==> config.mk <==
export PLATFORM = ihp-sg13g2
export DESIGN_NAME = id_ex_stage
export DESIGN_NICKNAME = d
export VERILOG_FILES = /design/src/rtl/id_ex_stage.sv
export SDC_FILE = /design/constraint.sdc
export NUM_CORES = 1
export LEC_CHECK = 0
export ABC_AREA = 0
export BUFFER_PORTS_ARGS = -buffer_cell sg13g2_buf_2
export CELL_PAD_IN_SITES_DETAIL_PLACEMENT = 1
export CELL_PAD_IN_SITES_GLOBAL_PLACEMENT = 1
export CORE_MARGIN = 25
export CORE_UTILIZATION = 42
export DETAILED_ROUTE_END_ITERATION = 6
export GPL_TIMING_DRIVEN = 0
export MAX_ROUTING_LAYER = Metal4
export PLACE_DENSITY = 0.94
export RECOVER_POWER = 100
export SLEW_MARGIN = 0
export SYNTH_ARGS = -nofsm -noshare
export SYNTH_HDL_FRONTEND = slang
export SYNTH_SLANG_ARGS = --single-unit
export TNS_END_PERCENT = 10
==> constraint.sdc <==
create_clock -name clk -period 4 [get_ports clk]
set_input_delay 0 -clock clk [delete_from_list [all_inputs] [get_ports clk]]
set_output_delay 0 -clock clk [all_outputs]
set_load 0.01 [all_outputs]
==> src/rtl/id_ex_stage.sv <==
// ---------------------------------------------------------------------------
// id_ex_stage -- decode/execute pipeline register with load-use interlock.
//
// Holds one instruction between decode and execute. It advances when execute
// accepts the held instruction or the slot is empty. When the held
// instruction is a load whose destination feeds a source operand of the
// decoding instruction, one bubble is inserted and decode is stalled for a
// single cycle. A flush kills the decode slot only.
//
// Configuration:
//   ID_EX_FLOAT_HAZARD_EN  when defined, float-load-use hazards (flw followed
//                          by a float consumer) are also interlocked; f0 is
//                          not exempt. Undefined: integer hazards only.
//
// Ports:
//   clk, rst_n              clock, asynchronous active-low reset
//   id_valid / id_ready     decode handshake (id_ready is combinational)
//   id_signals[18:0]        control bundle (4 RegWrite, 5 MemRead,
//                           15 float reg write, 16/17 dataA/dataB float sel)
//   id_pc, id_dataA, id_dataB, id_imm   32-bit decode payload
//   id_rs1, id_rs2, id_rd   register indices
//   flush                   redirect; kills the decode slot
//   ex_ready / ex_valid     execute handshake
//   ex_*                    registered copies of the id_* payload
//   bubble_cnt[7:0]         saturating count of load-use bubbles
// ---------------------------------------------------------------------------
module id_ex_stage (
  input  logic        clk,
  input  logic        rst_n,
  input  logic        id_valid,
  output logic        id_ready,
  input  logic [18:0] id_signals,
  input  logic [31:0] id_pc,
  input  logic [31:0] id_dataA,
  input  logic [31:0] id_dataB,
  input  logic [31:0] id_imm,
  input  logic [4:0]  id_rs1,
  input  logic [4:0]  id_rs2,
  input  logic [4:0]  id_rd,
  input  logic        flush,
  input  logic        ex_ready,
  output logic        ex_valid,
  output logic [18:0] ex_signals,
  output logic [31:0] ex_pc,
  output logic [31:0] ex_dataA,
  output logic [31:0] ex_dataB,
  output logic [31:0] ex_imm,
  output logic [4:0]  ex_rs1,
  output logic [4:0]  ex_rs2,
  output logic [4:0]  ex_rd,
  output logic [7:0]  bubble_cnt
);

  localparam int unsigned SIG_REG_WRITE   = 4;
  localparam int unsigned SIG_MEM_READ    = 5;
  localparam int unsigned SIG_FREG_WRITE  = 15;
  localparam int unsigned SIG_A_FLOAT_SEL = 16;
  localparam int unsigned SIG_B_FLOAT_SEL = 17;

  logic advance;
  logic rs1_match;
  logic rs2_match;
  logic hazard_int;
  logic hazard_flt;
  logic hazard;

  // The register may take a new entry when execute drains it or it is empty.
  assign advance   = ex_ready | ~ex_valid;

  assign rs1_match = (ex_rd == id_rs1);
  assign rs2_match = (ex_rd == id_rs2);

  // Integer load-use: x0 never carries a dependency. The float-select bits
  // say the operand comes from the float file, so an integer load cannot
  // feed it.
  assign hazard_int = ex_valid & ex_signals[SIG_MEM_READ] & ex_signals[SIG_REG_WRITE]
                    & (ex_rd != 5'd0)
                    & ((rs1_match & ~id_signals[SIG_A_FLOAT_SEL])
                     | (rs2_match & ~id_signals[SIG_B_FLOAT_SEL]));

`ifdef ID_EX_FLOAT_HAZARD_EN
  // Float load-use: f0 is an ordinary register, so no zero exemption.
  assign hazard_flt = ex_valid & ex_signals[SIG_MEM_READ] & ex_signals[SIG_FREG_WRITE]
                    & ((rs1_match & id_signals[SIG_A_FLOAT_SEL])
                     | (rs2_match & id_signals[SIG_B_FLOAT_SEL]));
`else
  // Float-load scheduling is left to software.
  assign hazard_flt = 1'b0;
`endif

  // Only a live, unflushed decode slot can stall.
  assign hazard   = id_valid & ~flush & (hazard_int | hazard_flt);

  // Flush always lets decode go (its instruction is discarded anyway).
  assign id_ready = advance & (flush | ~hazard);

  // NOTE: sequential state uses non-blocking assignments so every register
  // samples the pre-edge values; all state is reset asynchronously.
  always_ff @(posedge clk or negedge rst_n) begin
    if (!rst_n) begin
      ex_valid   <= 1'b0;
      ex_signals <= '0;
      ex_pc      <= '0;
      ex_dataA   <= '0;
      ex_dataB   <= '0;
      ex_imm     <= '0;
      ex_rs1     <= '0;
      ex_rs2     <= '0;
      ex_rd      <= '0;
      bubble_cnt <= '0;
    end else if (advance) begin
      if (flush || hazard || !id_valid) begin
        // Bubble: payload fields are left as they were.
        ex_valid   <= 1'b0;
        ex_signals <= '0;
        if (hazard && (bubble_cnt != 8'hFF)) begin
          bubble_cnt <= bubble_cnt + 8'd1;
        end
      end else begin
        ex_valid   <= 1'b1;
        ex_signals <= id_signals;
        ex_pc      <= id_pc;
        ex_dataA   <= id_dataA;
        ex_dataB   <= id_dataB;
        ex_imm     <= id_imm;
        ex_rs1     <= id_rs1;
        ex_rs2     <= id_rs2;
        ex_rd      <= id_rd;
      end
    end
  end

endmodule

Word-level counts from Yosys, hierarchy flattened

Index checks and enable logic that the tools add are counted.

Bits of input ports: 167
Register bits: 171
Output and inout port bits: 172

Mux-type cells: 2
Add/subtract/negate cells: 1
Equality and inequality tests: 3
Reduce and logical (&&, ||, !) cells: 7
Bitwise gates (word level): 18

Operators with widths:

| operator                                    | number |
|---|---|
| 2-to-1 mux 19 bit                           | 1 |
| equality test 5 bit                         | 2 |
| AND 1 bit                                   | 9 |
| adder 8 x 1 -> 8 bit, second input constant | 1 |
| != test 8 bit, second input constant        | 1 |
| NOT 1 bit                                   | 6 |
| nonzero test 5 bit                          | 1 |
| OR 1 bit                                    | 3 |
| AND reduction 3 bit                         | 1 |
| logical OR 1 bit                            | 2 |
| AND reduction 2 bit                         | 1 |
| logical AND 1 bit                           | 1 |
| logical NOT 1 bit                           | 1 |
| 2-to-1 mux 1 bit                            | 1 |

Depth between registers and ports, before layout

Gate-level depths: netlist (run 1).

Depth in word-level cells: 9
Gate-level depth with buffers: 9
Gate-level depth less buffers: 5

Least setup slack after synthesis (run 1)

Ideal clock, no wire load.

Kind: reg2reg
Start point: register ex_rd[1]
End point: register ex_dataA[0]
Arrival: 1254 ps
Cell stages (with the launch flop): 10
Buffers on the path: 4
Clock period less this slack: 1376 ps
Slack: 2624 ps
Cells stage by stage: dfrbpq_1 xor2_1 nor4_2 a22oi_1 buf_4 o21ai_1 buf_8 buf_16 buf_16 mux2_1

Cells in the longest elaborated chain, start to end: 9
Elaborated cells on any way between the ends: 13

RTL lines:

| what                                   | line   | source |
|---|---|---|
| from (decl)                            | 50     | `output logic [4:0] ex_rd,` |
| from (signal assigned)                 | 128    | `ex_rd <= id_rd;` |
| equality test 5 bit (on tied branches) | 70, 71 |  |
| AND 1 bit (on tied branches)           | 78, 79 |  |
| OR 1 bit                               | 79     | `\| (rs2_match & ~id_signals[SIG_B_FLOAT_SEL]));` |
| AND 1 bit *                            | 78     | `& ((rs1_match & ~id_signals[SIG_A_FLOAT_SEL])` |
| AND 1 bit *                            | 92     | `assign hazard = id_valid & ~flush & (hazard_int \| hazard_flt);` |
| logical OR 1 bit * (2 in a row)        | 112    | `if (flush \|\| hazard \|\| !id_valid) begin` |
| NOT 1 bit (no source line) *           | --     |  |
| AND reduction 2 bit (no source line) * | --     |  |
| to (signal assigned)                   | 123    | `ex_dataA <= id_dataA;` |
| to (decl)                              | 45     | `output logic [31:0] ex_dataA,` |

Every way passes the cells marked *; elsewhere a longest branch is shown, timed or not.
A chain may end at the register's enable or synchronous reset.

Worst setup path in the final report (run 1)

Start point: register ex_rd[4]
End point: register ex_signals[18]

Cells in the longest elaborated chain, start to end: 8
Elaborated cells on any way between the ends: 12

RTL lines:

| what                                   | line   | source |
|---|---|---|
| equality test 5 bit (on tied branches) | 70, 71 |  |
| AND 1 bit (on tied branches)           | 78, 79 |  |
| OR 1 bit                               | 79     |  |
| AND 1 bit *                            | 78     |  |
| AND 1 bit *                            | 92     |  |
| logical OR 1 bit * (2 in a row)        | 112    |  |
| 2-to-1 mux 19 bit *                    | 112    |  |
| to (signal assigned)                   | 121    | `ex_signals <= id_signals;` |
| to (decl)                              | 43     | `output logic [18:0] ex_signals,` |

Marked as above.

==> parameters.txt, run 1 <==
Parameter                              Value

Clock network
  Number of buffers added by the clock tree synthesis step ... 49
  Maximum clock path buffer count ... 3
  Maximum level of the CTS H-tree ... 5
  Clock Tree Root ... buf_8
  Number of sinks handled by clock tree synthesis ... 171
  Clock tree from TritonCTS ... built
  Worst-path clk slew ... 0.03 ns
  Post-CTS setup buffer count ... 0
  Insertion delay to the later sink of the worst-skew pair ... 0.38 ns

Floorplan
  Rows ... 45
  Starting density of the core ... 43.0%
  Floorplan die area ... 49900 sq um
  Number of top-level pins ... 339
  Tapcell count ... 0
  Chip height ... 223 microns
  Horizontal die dimension ... 223 microns
  Placeable core area ... 29400 sq um

Worst setup path
  CP Capture Point ... ex_signals[18]$_DFFE_PN0P_
  Length in cells of the worst reg-to-reg path ... 14
  R2r startpoint ... ex_rd[4]$_DFFE_PN0P_
  Biggest fanout along the worst timing path ... 8
  CP Class ... reg -> reg
  Crit. End Element ... register
  Critical R2R Capture ... ex_signals[18]$_DFFE_PN0P_
  Arr. time, crit path ... 3.48 ns
  Timing startpoint of the critical path ... ex_rd[4]$_DFFE_PN0P_
  Setup slack of the most critical reg-to-reg path ... 0.77 ns
  Worst setup SP type ... register
  Required time reported for the critical path endpoint ... 4.25 ns

Route
  Post-route DRC ... 0
  Routed len/inst ... 43.9 microns
  Count of antenna-violating nets left after detailed routing ... 0
  Via count of the routed design ... 6262
  Iteration-0 DRC count of the detailed router ... 365
  Drt via density ... 5.86
  Number of detailed-routing iterations run before antenna repair ... 4
  Final wirelength ... 46.9 mm

Pwr
  Logic pwr share ... 13.6%
  Proportion of total power due to net switching ... 20.2%
  Cell internal power dissipation ... 4.19 mW
  Static Leak ... 691 nW
  Total net switching power ... 1.06 mW
  Part of the power in the clock network ... 34.2%
  Worst ir drop on vdd ... 2.33 mV
  Pwr dens ... 266 nW/um^2
  Sequential cell fraction of total power ... 52.2%

STA
  RSZ-0062 raised after global routing ... false
  Crit path time final ... 3.23 ns
  Final count of pins violating max slew ... 0
  Setup-violating endpoint count in the final report ... 0
  Final worst path period share ... 80.7%
  Least-Margin Pin Slew ... 0.278 ns
  Final hold viol count ... 0
  Timing-limited maximum frequency ... 0.310 GHz
  Max-fanout violation count ... 1
  Sum of negative setup slack ... 0 ns
  Normalized max-slew margin ... 88.9%
  Worst clock skew on the final layout ... 0.0100 ns

Layout
  Layout cell share with drive strength beyond 1 ... 20.5%
  Area overhead of the layout relative to synthesis ... 55.7%
  Highest-count cells in the layout ignoring fill and taps ... 240 x buf_1, 174 x dlygate4sd3_1, 171 x dfrbpq_1
  Finished Core Util ... 67.0%
  Leading cell type in the layout, fill and taps excluded ... buf_1
  NumNets Final ... 1226

Global routing
  Overall track demand over capacity in global routing ... 16.8%
  Pin count of the biggest net entering global routing ... 17
  Vias in the first global route ... 6816
  First-pass GRT wire length ... 65.6 mm
  Grt total ovfl ... 0
  Number of antenna violations at the first check in global routing ... 1

Yosys
  Count of state elements after synthesis ... 171
  Synth Net Count ... 616
  Count of mapped cells out of synthesis ... 449
  Multiplexer fraction of the synthesized cell area ... 20.6%
  Simple-gate share of the synthesized area ... 3.14%
  Post-synthesis compound-gate area fraction ... 1.94%
  Portion of the post-synthesis area used by sequential elements ... 66.3%
  Synth Warn # ... 1
  Post-synth design cell area ... 12600 sq um
  Prevailing post-synth register cell ... dfrbpq_1
  Post-synthesis xor/xnor area fraction ... 1.95%
  Largest family of logic cells by synthesized area ... multiplexers
  Syn Area/Cell ... 28.1 sq um
  Post-synthesis cell type count ... 25

Run status
  Result of the run ... finished, violations left
  Failing checks ... max-fanout violations

Hold path
  Hold WC Path Type ... in -> reg
  Number of instances on the worst hold path ... 6

Place
  Global placement routability congestion ... 0.761
  Number of input and output port buffers inserted ... 338
  Detailed-placement wirelength estimate ... 29.3 mm

Flow run
  Number of max-cap violations ... 0
## sequential cells by signal, indices dropped and copies added (netlist names), 5 cells and up
name,count
ex_imm,32
ex_dataA,32
ex_rs2,5
bubble_cnt,8
ex_dataB,32
ex_rd,5
ex_pc,32
ex_signals,19
ex_rs1,5
## power by group through the flow
stage	Combinational, mW	Clock [mW]	Sequential, mW
global placement	0.615	0	2.73
finish	0.711	1.80	2.74
CTS	0.758	1.77	2.72
global route	0.756	1.88	2.76
floorplan	0.224	0	2.77
detailed placement	0.652	0	2.73
## worst min path at each step
| stage | from | to | slack, ns |
|---|---|---|---|
| 6_report | flush | bubble_cnt[6]$_DFFE_PN0P_ | 0.06 |
| 5_1_grt | flush | bubble_cnt[6]$_DFFE_PN0P_ | 0.08 |
| 4_1_cts | flush | bubble_cnt[6]$_DFFE_PN0P_ | 0.04 |
| 3_5_place_dp | id_signals[11] | ex_signals[11]$_DFFE_PN0P_ | 0.18 |
| 3_3_place_gp | id_signals[6] | ex_signals[6]$_DFFE_PN0P_ | 0.18 |
| 2_1_floorplan | rst_n | bubble_cnt[0]$_DFFE_PN0P_ | 0.1 |
## metal layers
| metal | wire (microns) | GRT usage, % | vias up |
|---|---|---|---|
| Metal1 | - | - | 2922 |
| Metal2 | 26100 | 32.4 | 3201 |
| Metal3 | 19300 | 17.4 | 139 |
| Metal4 | 1470 | 0.516 | 0 |
| Metal5 | 0 | - | - |
## kinds of logic after synthesis
kind of cell | after synthesis
flip-flops | 171
buffers and inverters | 47
XOR/XNOR | 17
AND/OR/NAND/NOR | 45
AO/OA/AOI/OAI | 26
multiplexers | 143
## synthesized netlist by cell type, types with 2 or more instances
master	number	area [sq um]
inv_1	25	136
xnor2_1	4	58.1
mux2_2	3	59.9
nor3_1	5	45.4
nand3_1	2	18.1
nand4_1	3	32.7
a21oi_1	2	18.1
o21ai_1	21	191
nor4_2	2	43.5
nor2_1	7	50.8
mux2_1	140	2540
buf_1	3	21.8
buf_8	10	236
xor2_1	13	189
buf_16	8	363
dfrbpq_1	171	8380
nand2_1	20	145
a21o_1	2	25.4
nor4_1	2	21.8
## stage by stage
stage                     setup slack (ns)  hold slack (ns)  area [sq um]  power [mW]  std cells
after floorplan                       2.62           0.0970         12600        2.99        449
after global placement                1.68            0.176         15700        3.35        787
after detailed placement              1.05            0.179         16100        3.38        839
after CTS                            0.827           0.0409         20400        5.25       1068
after global routing                 0.495           0.0769         19700        5.40       1069
final                                0.772           0.0613         19700        5.24       1069
## what timing repair did
action	CTS	global route
gates resized for setup	0	0
endpoints found under the hold margin	163	0
hold buffers	169	0
## worst max-delay path: stages (launching register included)
cell and delay [ns]:
dfrbpq_1 0.25, xor2_1 0.15, nor4_1 0.19, a22oi_1 0.10
dlygate4sd2_1 0.25, buf_1 0.16, o21ai_1 0.17, buf_8 0.11
buf_1 0.20, buf_1 0.15, buf_1 0.20, dlygate4sd3_1 0.47
buf_1 0.22, o21ai_1 0.09, dlygate4sd3_1 0.39
## area by class of cell
cell class,instances,area [sq um]
multi-input cells,231,3480
fillers,1706,9710
clock inverters,11,59.9
repair buffers,559,5890
clock buffers,49,1500
flip-flops and latches,171,8380
inverters,25,136
diodes,1,5.44
plain buffers,22,229
Power figures use the tool's default switching activity.
==> run 2, diff against run 1 <==
--- a/config.mk
+++ b/config.mk
@@ -10,11 +10,11 @@
 export CELL_PAD_IN_SITES_DETAIL_PLACEMENT = 1
 export CELL_PAD_IN_SITES_GLOBAL_PLACEMENT = 1
 export CORE_MARGIN = 25
-export CORE_UTILIZATION = 42
+export CORE_UTILIZATION = 35
 export DETAILED_ROUTE_END_ITERATION = 6
 export GPL_TIMING_DRIVEN = 0
 export MAX_ROUTING_LAYER = Metal4
-export PLACE_DENSITY = 0.94
+export PLACE_DENSITY = 0.84
 export RECOVER_POWER = 100
 export SLEW_MARGIN = 0
 export SYNTH_ARGS = -nofsm -noshare
==> constraint.sdc (replaced) <==
create_clock -name clk -period 2.65 [get_ports clk]
set_input_delay 0 -clock clk [delete_from_list [all_inputs] [get_ports clk]]
set_output_delay 0 -clock clk [all_outputs]
set_load 0.01 [all_outputs]
==> run 2 against run 1 <==
The flow still finishes with violations (max-fanout violations). Die area increased by 15%. Sequential share of layout area increased by 0.11 points. Combinational power increased by 48%. Wire length decreased by 5.1%. Worst hold slack got worse by 0.027 ns. Maximum frequency increased by 37%. Total power increased by 50%. Global-route usage decreased by 2.8 points. Clock-buffer cell count unchanged. Largest cell class unchanged.
==> parameters.txt, run 2 (synthesis gave the netlist of run 1 again) <==
Parameter                              Value

Run status
  Result of the run ... finished, violations left (unchanged)
  Failing checks ... max-fanout violations (unchanged)

STA
  Final count of pins violating max slew ... 0 (unchanged)
  Setup-violating endpoint count in the final report ... 0 (unchanged)
  Final hold viol count ... 0 (unchanged)
  Normalized max-slew margin ... 88.0% (was 88.9%)
  RSZ-0062 raised after global routing ... false (unchanged)
  Timing-limited maximum frequency ... 0.423 GHz (was 0.310 GHz)
  Final worst path period share ... 89.2% (was 80.7%)
  Max-fanout violation count ... 1 (unchanged)
  Sum of negative setup slack ... 0 ns (unchanged)
  Crit path time final ... 2.36 ns (was 3.23 ns)
  Worst clock skew on the final layout ... 0.00616 ns (was 0.0100 ns)
  Least-Margin Pin Slew ... 0.300 ns (was 0.278 ns)

Route
  Total Metal4 wirelength after detailed routing ... 1.04 mm (was 1.47 mm)
  Top routing layer in use ... Metal4 (unchanged)
  Routed len/inst ... 41.9 microns (was 43.9 microns)
  Wire length on Metal3 ... 17.9 mm (was 19.3 mm)
  Iteration-0 DRC count of the detailed router ... 370 (was 365)
  Drt via density ... 5.67 (was 5.86)
  Count of antenna-violating nets left after detailed routing ... 0 (unchanged)
  Number of detailed-routing iterations run before antenna repair ... 4 (unchanged)
  Via count of the routed design ... 6029 (was 6262)
  Final wirelength ... 44.5 mm (was 46.9 mm)
  Sum of routed wire segments on Metal2 ... 25.6 mm (was 26.1 mm)
  Post-route DRC ... 0 (unchanged)

Layout
  Antenna cell count ... 0 (was 1)
  NumNets Final ... 1222 (was 1226)
  Area overhead of the layout relative to synthesis ... 55.3% (was 55.7%)
  Highest-count cells in the layout ignoring fill and taps ... 240 x buf_1, 171 x dfrbpq_1, 166 x dlygate4sd3_1, 166 x buf_2, 140 x mux2_1 (was 240 x buf_1, 174 x dlygate4sd3_1, 171 x dfrbpq_1)
  Leading cell type in the layout, fill and taps excluded ... buf_1 (unchanged)
  Number of standard cells in the final layout excluding fillers ... 1064 (was 1069)
  Layout cell share with drive strength beyond 1 ... 21.1% (was 20.5%)
  Area of all placed cells without fillers ... 19600 sq um (was 19700 sq um)

Clock network
  Post-CTS setup buffer count ... 0 (unchanged)
  Insertion delay to the later sink of the worst-skew pair ... 0.37 ns (was 0.38 ns)
  Worst-path clk slew ... 0.03 ns (about the same)
  Maximum level of the CTS H-tree ... 5 (unchanged)
  Maximum clock path buffer count ... 3 (unchanged)
  Number of sinks handled by clock tree synthesis ... 171 (unchanged)
  Clock tree from TritonCTS ... built (unchanged)
  Clock Tree Root ... buf_8 (unchanged)
  Number of buffers added by the clock tree synthesis step ... 49 (unchanged)

Floorplan
  Chip height ... 240 microns (was 223 microns)
  Horizontal die dimension ... 240 microns (was 223 microns)
  Rows ... 49 (was 45)
  Placeable core area ... 35000 sq um (was 29400 sq um)
  Tapcell count ... 0 (unchanged)
  Number of top-level pins ... 339 (unchanged)
  Floorplan die area ... 57600 sq um (was 49900 sq um)
  Starting density of the core ... 36.1% (was 43.0%)

Global routing
  Number of antenna violations at the first check in global routing ... 0 (was 1)
  Overall track demand over capacity in global routing ... 14.0% (was 16.8%)
  Grt total ovfl ... 0 (unchanged)
  Pin count of the biggest net entering global routing ... 17 (unchanged)
  First-pass GRT wire length ... 63.2 mm (was 65.6 mm)
  Vias in the first global route ... 6760 (was 6816)

Place
  Global placement routability congestion ... 0.759 (was 0.761)
  Count of placed standard cells including taps ... 838 (was 839)
  Cell area after placement ... 16100 sq um (about the same)
  Detailed-placement wirelength estimate ... 30.1 mm (was 29.3 mm)
  Number of input and output port buffers inserted ... 338 (unchanged)

Worst setup path
  CP Class ... reg -> reg (unchanged)
  CP max stage delay ... 0.27 ns (was 0.47 ns)
  Arr. time, crit path ... 2.61 ns (was 3.48 ns)
  Setup slack of the most critical reg-to-reg path ... 0.29 ns (was 0.77 ns)
  Critical path's slowest cell ... buf_1 (was dlygate4sd3_1)
  Required time reported for the critical path endpoint ... 2.90 ns (was 4.25 ns)
  Ordered list of cells on the worst path ... xor2_1, nor4_1, a22oi_1, buf_4, buf_1, o21ai_1, buf_8, buf_4, buf_16, buf_4, buf_1, buf_1, mux2_1 (was xor2_1, nor4_1, a22oi_1, dlygate4sd2_1, buf_1, o21ai_1, buf_8, buf_1, buf_1, buf_1, dlygate4sd3_1, buf_1, o21ai_1, dlygate4sd3_1)
  Crit. End Element ... register (unchanged)
  Biggest fanout along the worst timing path ... 8 (unchanged)
  Worst setup SP type ... register (unchanged)

Flow run
  Number of max-cap violations ... 0 (unchanged)

Pwr
  Pwr dens ... 401 nW/um^2 (was 266 nW/um^2)
  Worst ir drop on vdd ... 17.6 mV (was 2.33 mV)
  Static Leak ... 1050 nW (was 691 nW)

Hold path
  Hold WC Path Type ... in -> reg (unchanged)
run 2: cell type report:
type	count	area, sq um
clock buffers	49	1500
fillers	2149	15400
flip-flops and latches	171	8380
plain buffers	22	221
clock inverters	11	59.9
multi-input cells	231	3480
repair buffers	555	5850
inverters	25	136
run 2: power by group:
| group | total [mW] | switching, mW | internal [mW] |
|---|---|---|---|
| logic | 1.05 | 0.490 | 0.562 |
| registers | 4.11 | 0.162 | 3.95 |
| clock network | 2.70 | 0.892 | 1.80 |
run 2: metal layers:
layer / vias to the layer above / track usage [%]
Metal1: 2913 / -
Metal2: 3019 / 26.9
Metal3: 97 / 14.5
Metal4: 0 / 0.367
Metal5: - / -
run 2: critical path: cells and delay by family (launching register included):
family / cells / cell delay [ns]
compound gates: 2 / 0.30
xor+xnor: 1 / 0.13
buf+inv: 8 / 1.14
flops: 1 / 0.24
mux: 1 / 0.24
simple gates: 1 / 0.20
run 2: per-stage QoR:
stage          hold slack, ns  utilization (%)  setup WS, ns  power [mW]
6_report               0.0346             56.0         0.287        7.86
5_1_grt                0.0671             56.0         0.138        8.11
4_1_cts                0.0184             58.1        0.0549        7.95
3_5_place_dp            0.183             45.9        -0.382        5.11
3_3_place_gp            0.176             44.8         0.275        5.07
2_1_floorplan          0.0970                -          1.27        4.52
run 2: final timing paths:
kind | start | end | cells after the start
max | ex_rd[3]$_DFFE_PN0P_ | ex_pc[4]$_DFFE_PN0P_ | 13
min | flush | bubble_cnt[6]$_DFFE_PN0P_ | 6
max reg2reg | ex_rd[3]$_DFFE_PN0P_ | ex_pc[4]$_DFFE_PN0P_ | 13
min reg2reg | ex_signals[0]$_DFFE_PN0P_ | ex_signals[0]$_DFFE_PN0P_ | 2
max in group asynchronous | rst_n | ex_pc[29]$_DFFE_PN0P_ | 6
min in group asynchronous | rst_n | ex_imm[7]$_DFFE_PN0P_ | 3
run 2: timing repair:
item / CTS / global route
setup endpoints to repair: 62 / 42
resized for setup: 2 / 2
hold endpoints to repair: 163 / 0
gates cloned: 0 / 0
hold buffers: 166 / 0
==> run 3, diff against run 2 <==
--- a/config.mk
+++ b/config.mk
@@ -10,11 +10,11 @@
 export CELL_PAD_IN_SITES_DETAIL_PLACEMENT = 1
 export CELL_PAD_IN_SITES_GLOBAL_PLACEMENT = 1
 export CORE_MARGIN = 25
-export CORE_UTILIZATION = 35
+export CORE_UTILIZATION = 42
 export DETAILED_ROUTE_END_ITERATION = 6
 export GPL_TIMING_DRIVEN = 0
 export MAX_ROUTING_LAYER = Metal4
-export PLACE_DENSITY = 0.84
+export PLACE_DENSITY = 0.94
 export RECOVER_POWER = 100
 export SLEW_MARGIN = 0
 export SYNTH_ARGS = -nofsm -noshare
==> constraint.sdc (replaced) <==
create_clock -name clk -period 2.8 [get_ports clk]
set_input_delay 0 -clock clk [delete_from_list [all_inputs] [get_ports clk]]
set_output_delay 0 -clock clk [all_outputs]
set_load 0.01 [all_outputs]
==> run 3 against run 2 <==
The run still ends with max-fanout violations unresolved. Register-to-register slack improved by 0.17 ns. Core utilization is 11 points higher. Sequential share of layout area decreased by 0.11 points. Clock power fell by 6%. Clock-buffer cell count is the same. Final cell count rose by 0.47%. Total power shrank 4.9%. Critical path type unchanged. Critical endpoint is now ex_dataA[8]$_DFFE_PN0P_. Largest power group unchanged.
==> parameters.txt, run 3 (synthesis gave the netlist of run 1 again) <==
Parameter                              Value

Global routing
  Grt total ovfl ... 0 (unchanged)
  Overall track demand over capacity in global routing ... 16.6% (was 14.0%)
  GRT busiest layer ... Metal2 (unchanged)
  Pin count of the biggest net entering global routing ... 17 (unchanged)
  Metal2 usage ... 31.8% (was 26.9%)
  Vias in the first global route ... 6822 (was 6760)
  Global Route Metal4 Usage ... 0.439% (was 0.367%)
  Number of antenna violations at the first check in global routing ... 1 (was 0)
  Routing usage on Metal3 ... 17.4% (was 14.5%)
  First-pass GRT wire length ... 65.1 mm (was 63.2 mm)

Layout
  Area of all placed cells without fillers ... 19700 sq um (was 19600 sq um)
  Highest-count cells in the layout ignoring fill and taps ... 242 x buf_1, 171 x dfrbpq_1, 169 x dlygate4sd3_1 (was 240 x buf_1, 171 x dfrbpq_1, 166 x dlygate4sd3_1, 166 x buf_2, 140 x mux2_1)
  Leading cell type in the layout, fill and taps excluded ... buf_1 (unchanged)
  Layout cell share with drive strength beyond 1 ... 20.9% (was 21.1%)
  NumNets Final ... 1226 (was 1222)
  Area overhead of the layout relative to synthesis ... 55.7% (was 55.3%)

Worst setup path
  Biggest fanout along the worst timing path ... 8 (unchanged)
  Length in cells of the worst reg-to-reg path ... 13 (unchanged)
  Timing startpoint of the critical path ... ex_rd[1]$_DFFE_PN0P_ (was ex_rd[3]$_DFFE_PN0P_)
  Critical R2R Capture ... ex_dataA[8]$_DFFE_PN0P_ (was ex_pc[4]$_DFFE_PN0P_)
  Arr. time, crit path ... 2.59 ns (was 2.61 ns)
  R2r startpoint ... ex_rd[1]$_DFFE_PN0P_ (was ex_rd[3]$_DFFE_PN0P_)
  Worst setup SP type ... register (unchanged)
  CP Class ... reg -> reg (unchanged)
  Setup slack of the most critical reg-to-reg path ... 0.45 ns (was 0.29 ns)
  Crit. End Element ... register (unchanged)
  Required time reported for the critical path endpoint ... 3.05 ns (was 2.90 ns)

STA
  Crit path time final ... 2.35 ns (was 2.36 ns)
  Max-fanout violation count ... 1 (unchanged)
  Final hold viol count ... 0 (unchanged)
  RSZ-0062 raised after global routing ... false (unchanged)
  Final worst path period share ... 83.8% (was 89.2%)
  Setup-violating endpoint count in the final report ... 0 (unchanged)
  Normalized max-slew margin ... 88.8% (was 88.0%)
  Worst clock skew on the final layout ... 0.00878 ns (was 0.00616 ns)
  Final WS setup ... 0.455 ns (was 0.287 ns)
  Final count of pins violating max slew ... 0 (unchanged)
  Least-Margin Pin Slew ... 0.282 ns (was 0.300 ns)
  Timing-limited maximum frequency ... 0.426 GHz (was 0.423 GHz)

Clock network
  Number of buffers added by the clock tree synthesis step ... 49 (unchanged)
  Worst-path clk slew ... 0.03 ns (about the same)
  Number of sinks handled by clock tree synthesis ... 171 (unchanged)
  Clock Tree Root ... buf_8 (unchanged)
  Maximum level of the CTS H-tree ... 5 (unchanged)
  Insertion delay to the later sink of the worst-skew pair ... 0.37 ns (about the same)
  Clock tree from TritonCTS ... built (unchanged)
  Maximum clock path buffer count ... 3 (unchanged)
  Post-CTS setup buffer count ... 0 (unchanged)

Place
  Detailed-placement wirelength estimate ... 29.3 mm (was 30.1 mm)
  Cell area after placement ... 16100 sq um (about the same)
  Worst slack at placement ... -0.145 ns (was -0.382 ns)
  Number of input and output port buffers inserted ... 338 (unchanged)
  Global placement routability congestion ... 0.761 (was 0.759)

Pwr
  Pwr dens ... 380 nW/um^2 (was 401 nW/um^2)
  Proportion of total power due to net switching ... 20.0% (was 19.6%)
  Logic pwr share ... 13.5% (was 13.4%)
  Cell internal power dissipation ... 5.98 mW (was 6.32 mW)
  Static Leak ... 690 nW (was 1050 nW)
  Total net switching power ... 1.49 mW (was 1.54 mW)
  Sequential cell fraction of total power ... 52.3% (about the same)
  Part of the power in the clock network ... 34.2% (was 34.3%)
  Worst ir drop on vdd ... 3.33 mV (was 17.6 mV)

Run status
  Result of the run ... finished, violations left (unchanged)
  Failing checks ... max-fanout violations (unchanged)

Route
  Iteration-0 DRC count of the detailed router ... 323 (was 370)
  Post-route DRC ... 0 (unchanged)
  Number of detailed-routing iterations run before antenna repair ... 5 (was 4)
  Final wirelength ... 46.4 mm (was 44.5 mm)
  Count of antenna-violating nets left after detailed routing ... 0 (unchanged)
  Drt via density ... 5.82 (was 5.67)
  Via count of the routed design ... 6219 (was 6029)
  Routed len/inst ... 43.4 microns (was 41.9 microns)

Hold path
  Number of instances on the worst hold path ... 6 (unchanged)
  Hold WC Path Type ... in -> reg (unchanged)
  End point of the worst hold path ... bubble_cnt[6]$_DFFE_PN0P_ (unchanged)
  Source of the worst hold timing path ... flush (unchanged)

Floorplan
  Chip height ... 223 microns (was 240 microns)
  Placeable core area ... 29400 sq um (was 35000 sq um)
  Rows ... 45 (was 49)
  Starting density of the core ... 43.0% (was 36.1%)
  Tapcell count ... 0 (unchanged)
  Horizontal die dimension ... 223 microns (was 240 microns)
  Floorplan die area ... 49900 sq um (was 57600 sq um)
  Number of top-level pins ... 339 (unchanged)

Flow run
  Number of max-cap violations ... 0 (unchanged)
[run 3: power groups by stage]
stage                     logic (mW)  clock network [mW]  registers (mW)
final                           1.01                2.55            3.91
after CTS                       1.08                2.53            3.89
after global placement         0.879                   0            3.91
after floorplan                0.320                   0            3.95
after detailed placement       0.932                   0            3.90
after global routing            1.08                2.68            3.94
[run 3: metal layers]
layer / vias up / routed length (microns)
Metal3: 128 / 19200
Metal1: 2920 / -
Metal5: - / 0
Metal2: 3171 / 26000
Metal4: 0 / 1190
[run 3: timing repair]
| item | in CTS | in global routing |
|---|---|---|
| gates resized for setup | 1 | 1 |
| hold buffers | 169 | 0 |
| setup endpoints to repair | 44 | 43 |
| endpoints found under the hold margin | 163 | 0 |
[run 3: final cells by class]
cell class                      count  area [sq um]
Fill cell                        1720          9720
Sequential cell                   171          8380
Timing Repair Buffer              559          5890
Multi-Input combinational cell    231          3480
Clock buffer                       49          1500
Buffer                             22           221
Inverter                           25           136
Clock inverter                     11          59.9
Antenna cell                        1          5.44
[run 3: worst max path at each step]
stage | to
floorplan | ex_dataA[0]$_DFFE_PN0P_
global placement | ex_dataB[10]$_DFFE_PN0P_
detailed placement | ex_dataA[11]$_DFFE_PN0P_
CTS | ex_pc[9]$_DFFE_PN0P_
global route | ex_dataB[26]$_DFFE_PN0P_
finish | ex_dataA[8]$_DFFE_PN0P_
[run 3: per-stage QoR]
step	power, mW	util [%]	setup TNS, ns	std cells	hold WS [ns]
after CTS	7.50	69.4	0	1068	0.0409
final	7.48	66.9	0	1069	0.0445
after detailed placement	4.83	54.7	-5.28	839	0.179
after global placement	4.79	53.4	0	787	0.176
after floorplan	4.27	-	0	449	0.0970
after global routing	7.70	66.9	0	1069	0.0852
[run 3: critical path: stages (launching register included)]
cell,delay (ns)
dfrbpq_1,0.22
xor2_1,0.12
nor4_1,0.18
a22oi_1,0.12
buf_4,0.10
buf_1,0.15
o21ai_1,0.17
buf_8,0.11
buf_2,0.16
buf_16,0.11
buf_2,0.13
buf_1,0.16
buf_1,0.25
mux2_1,0.23
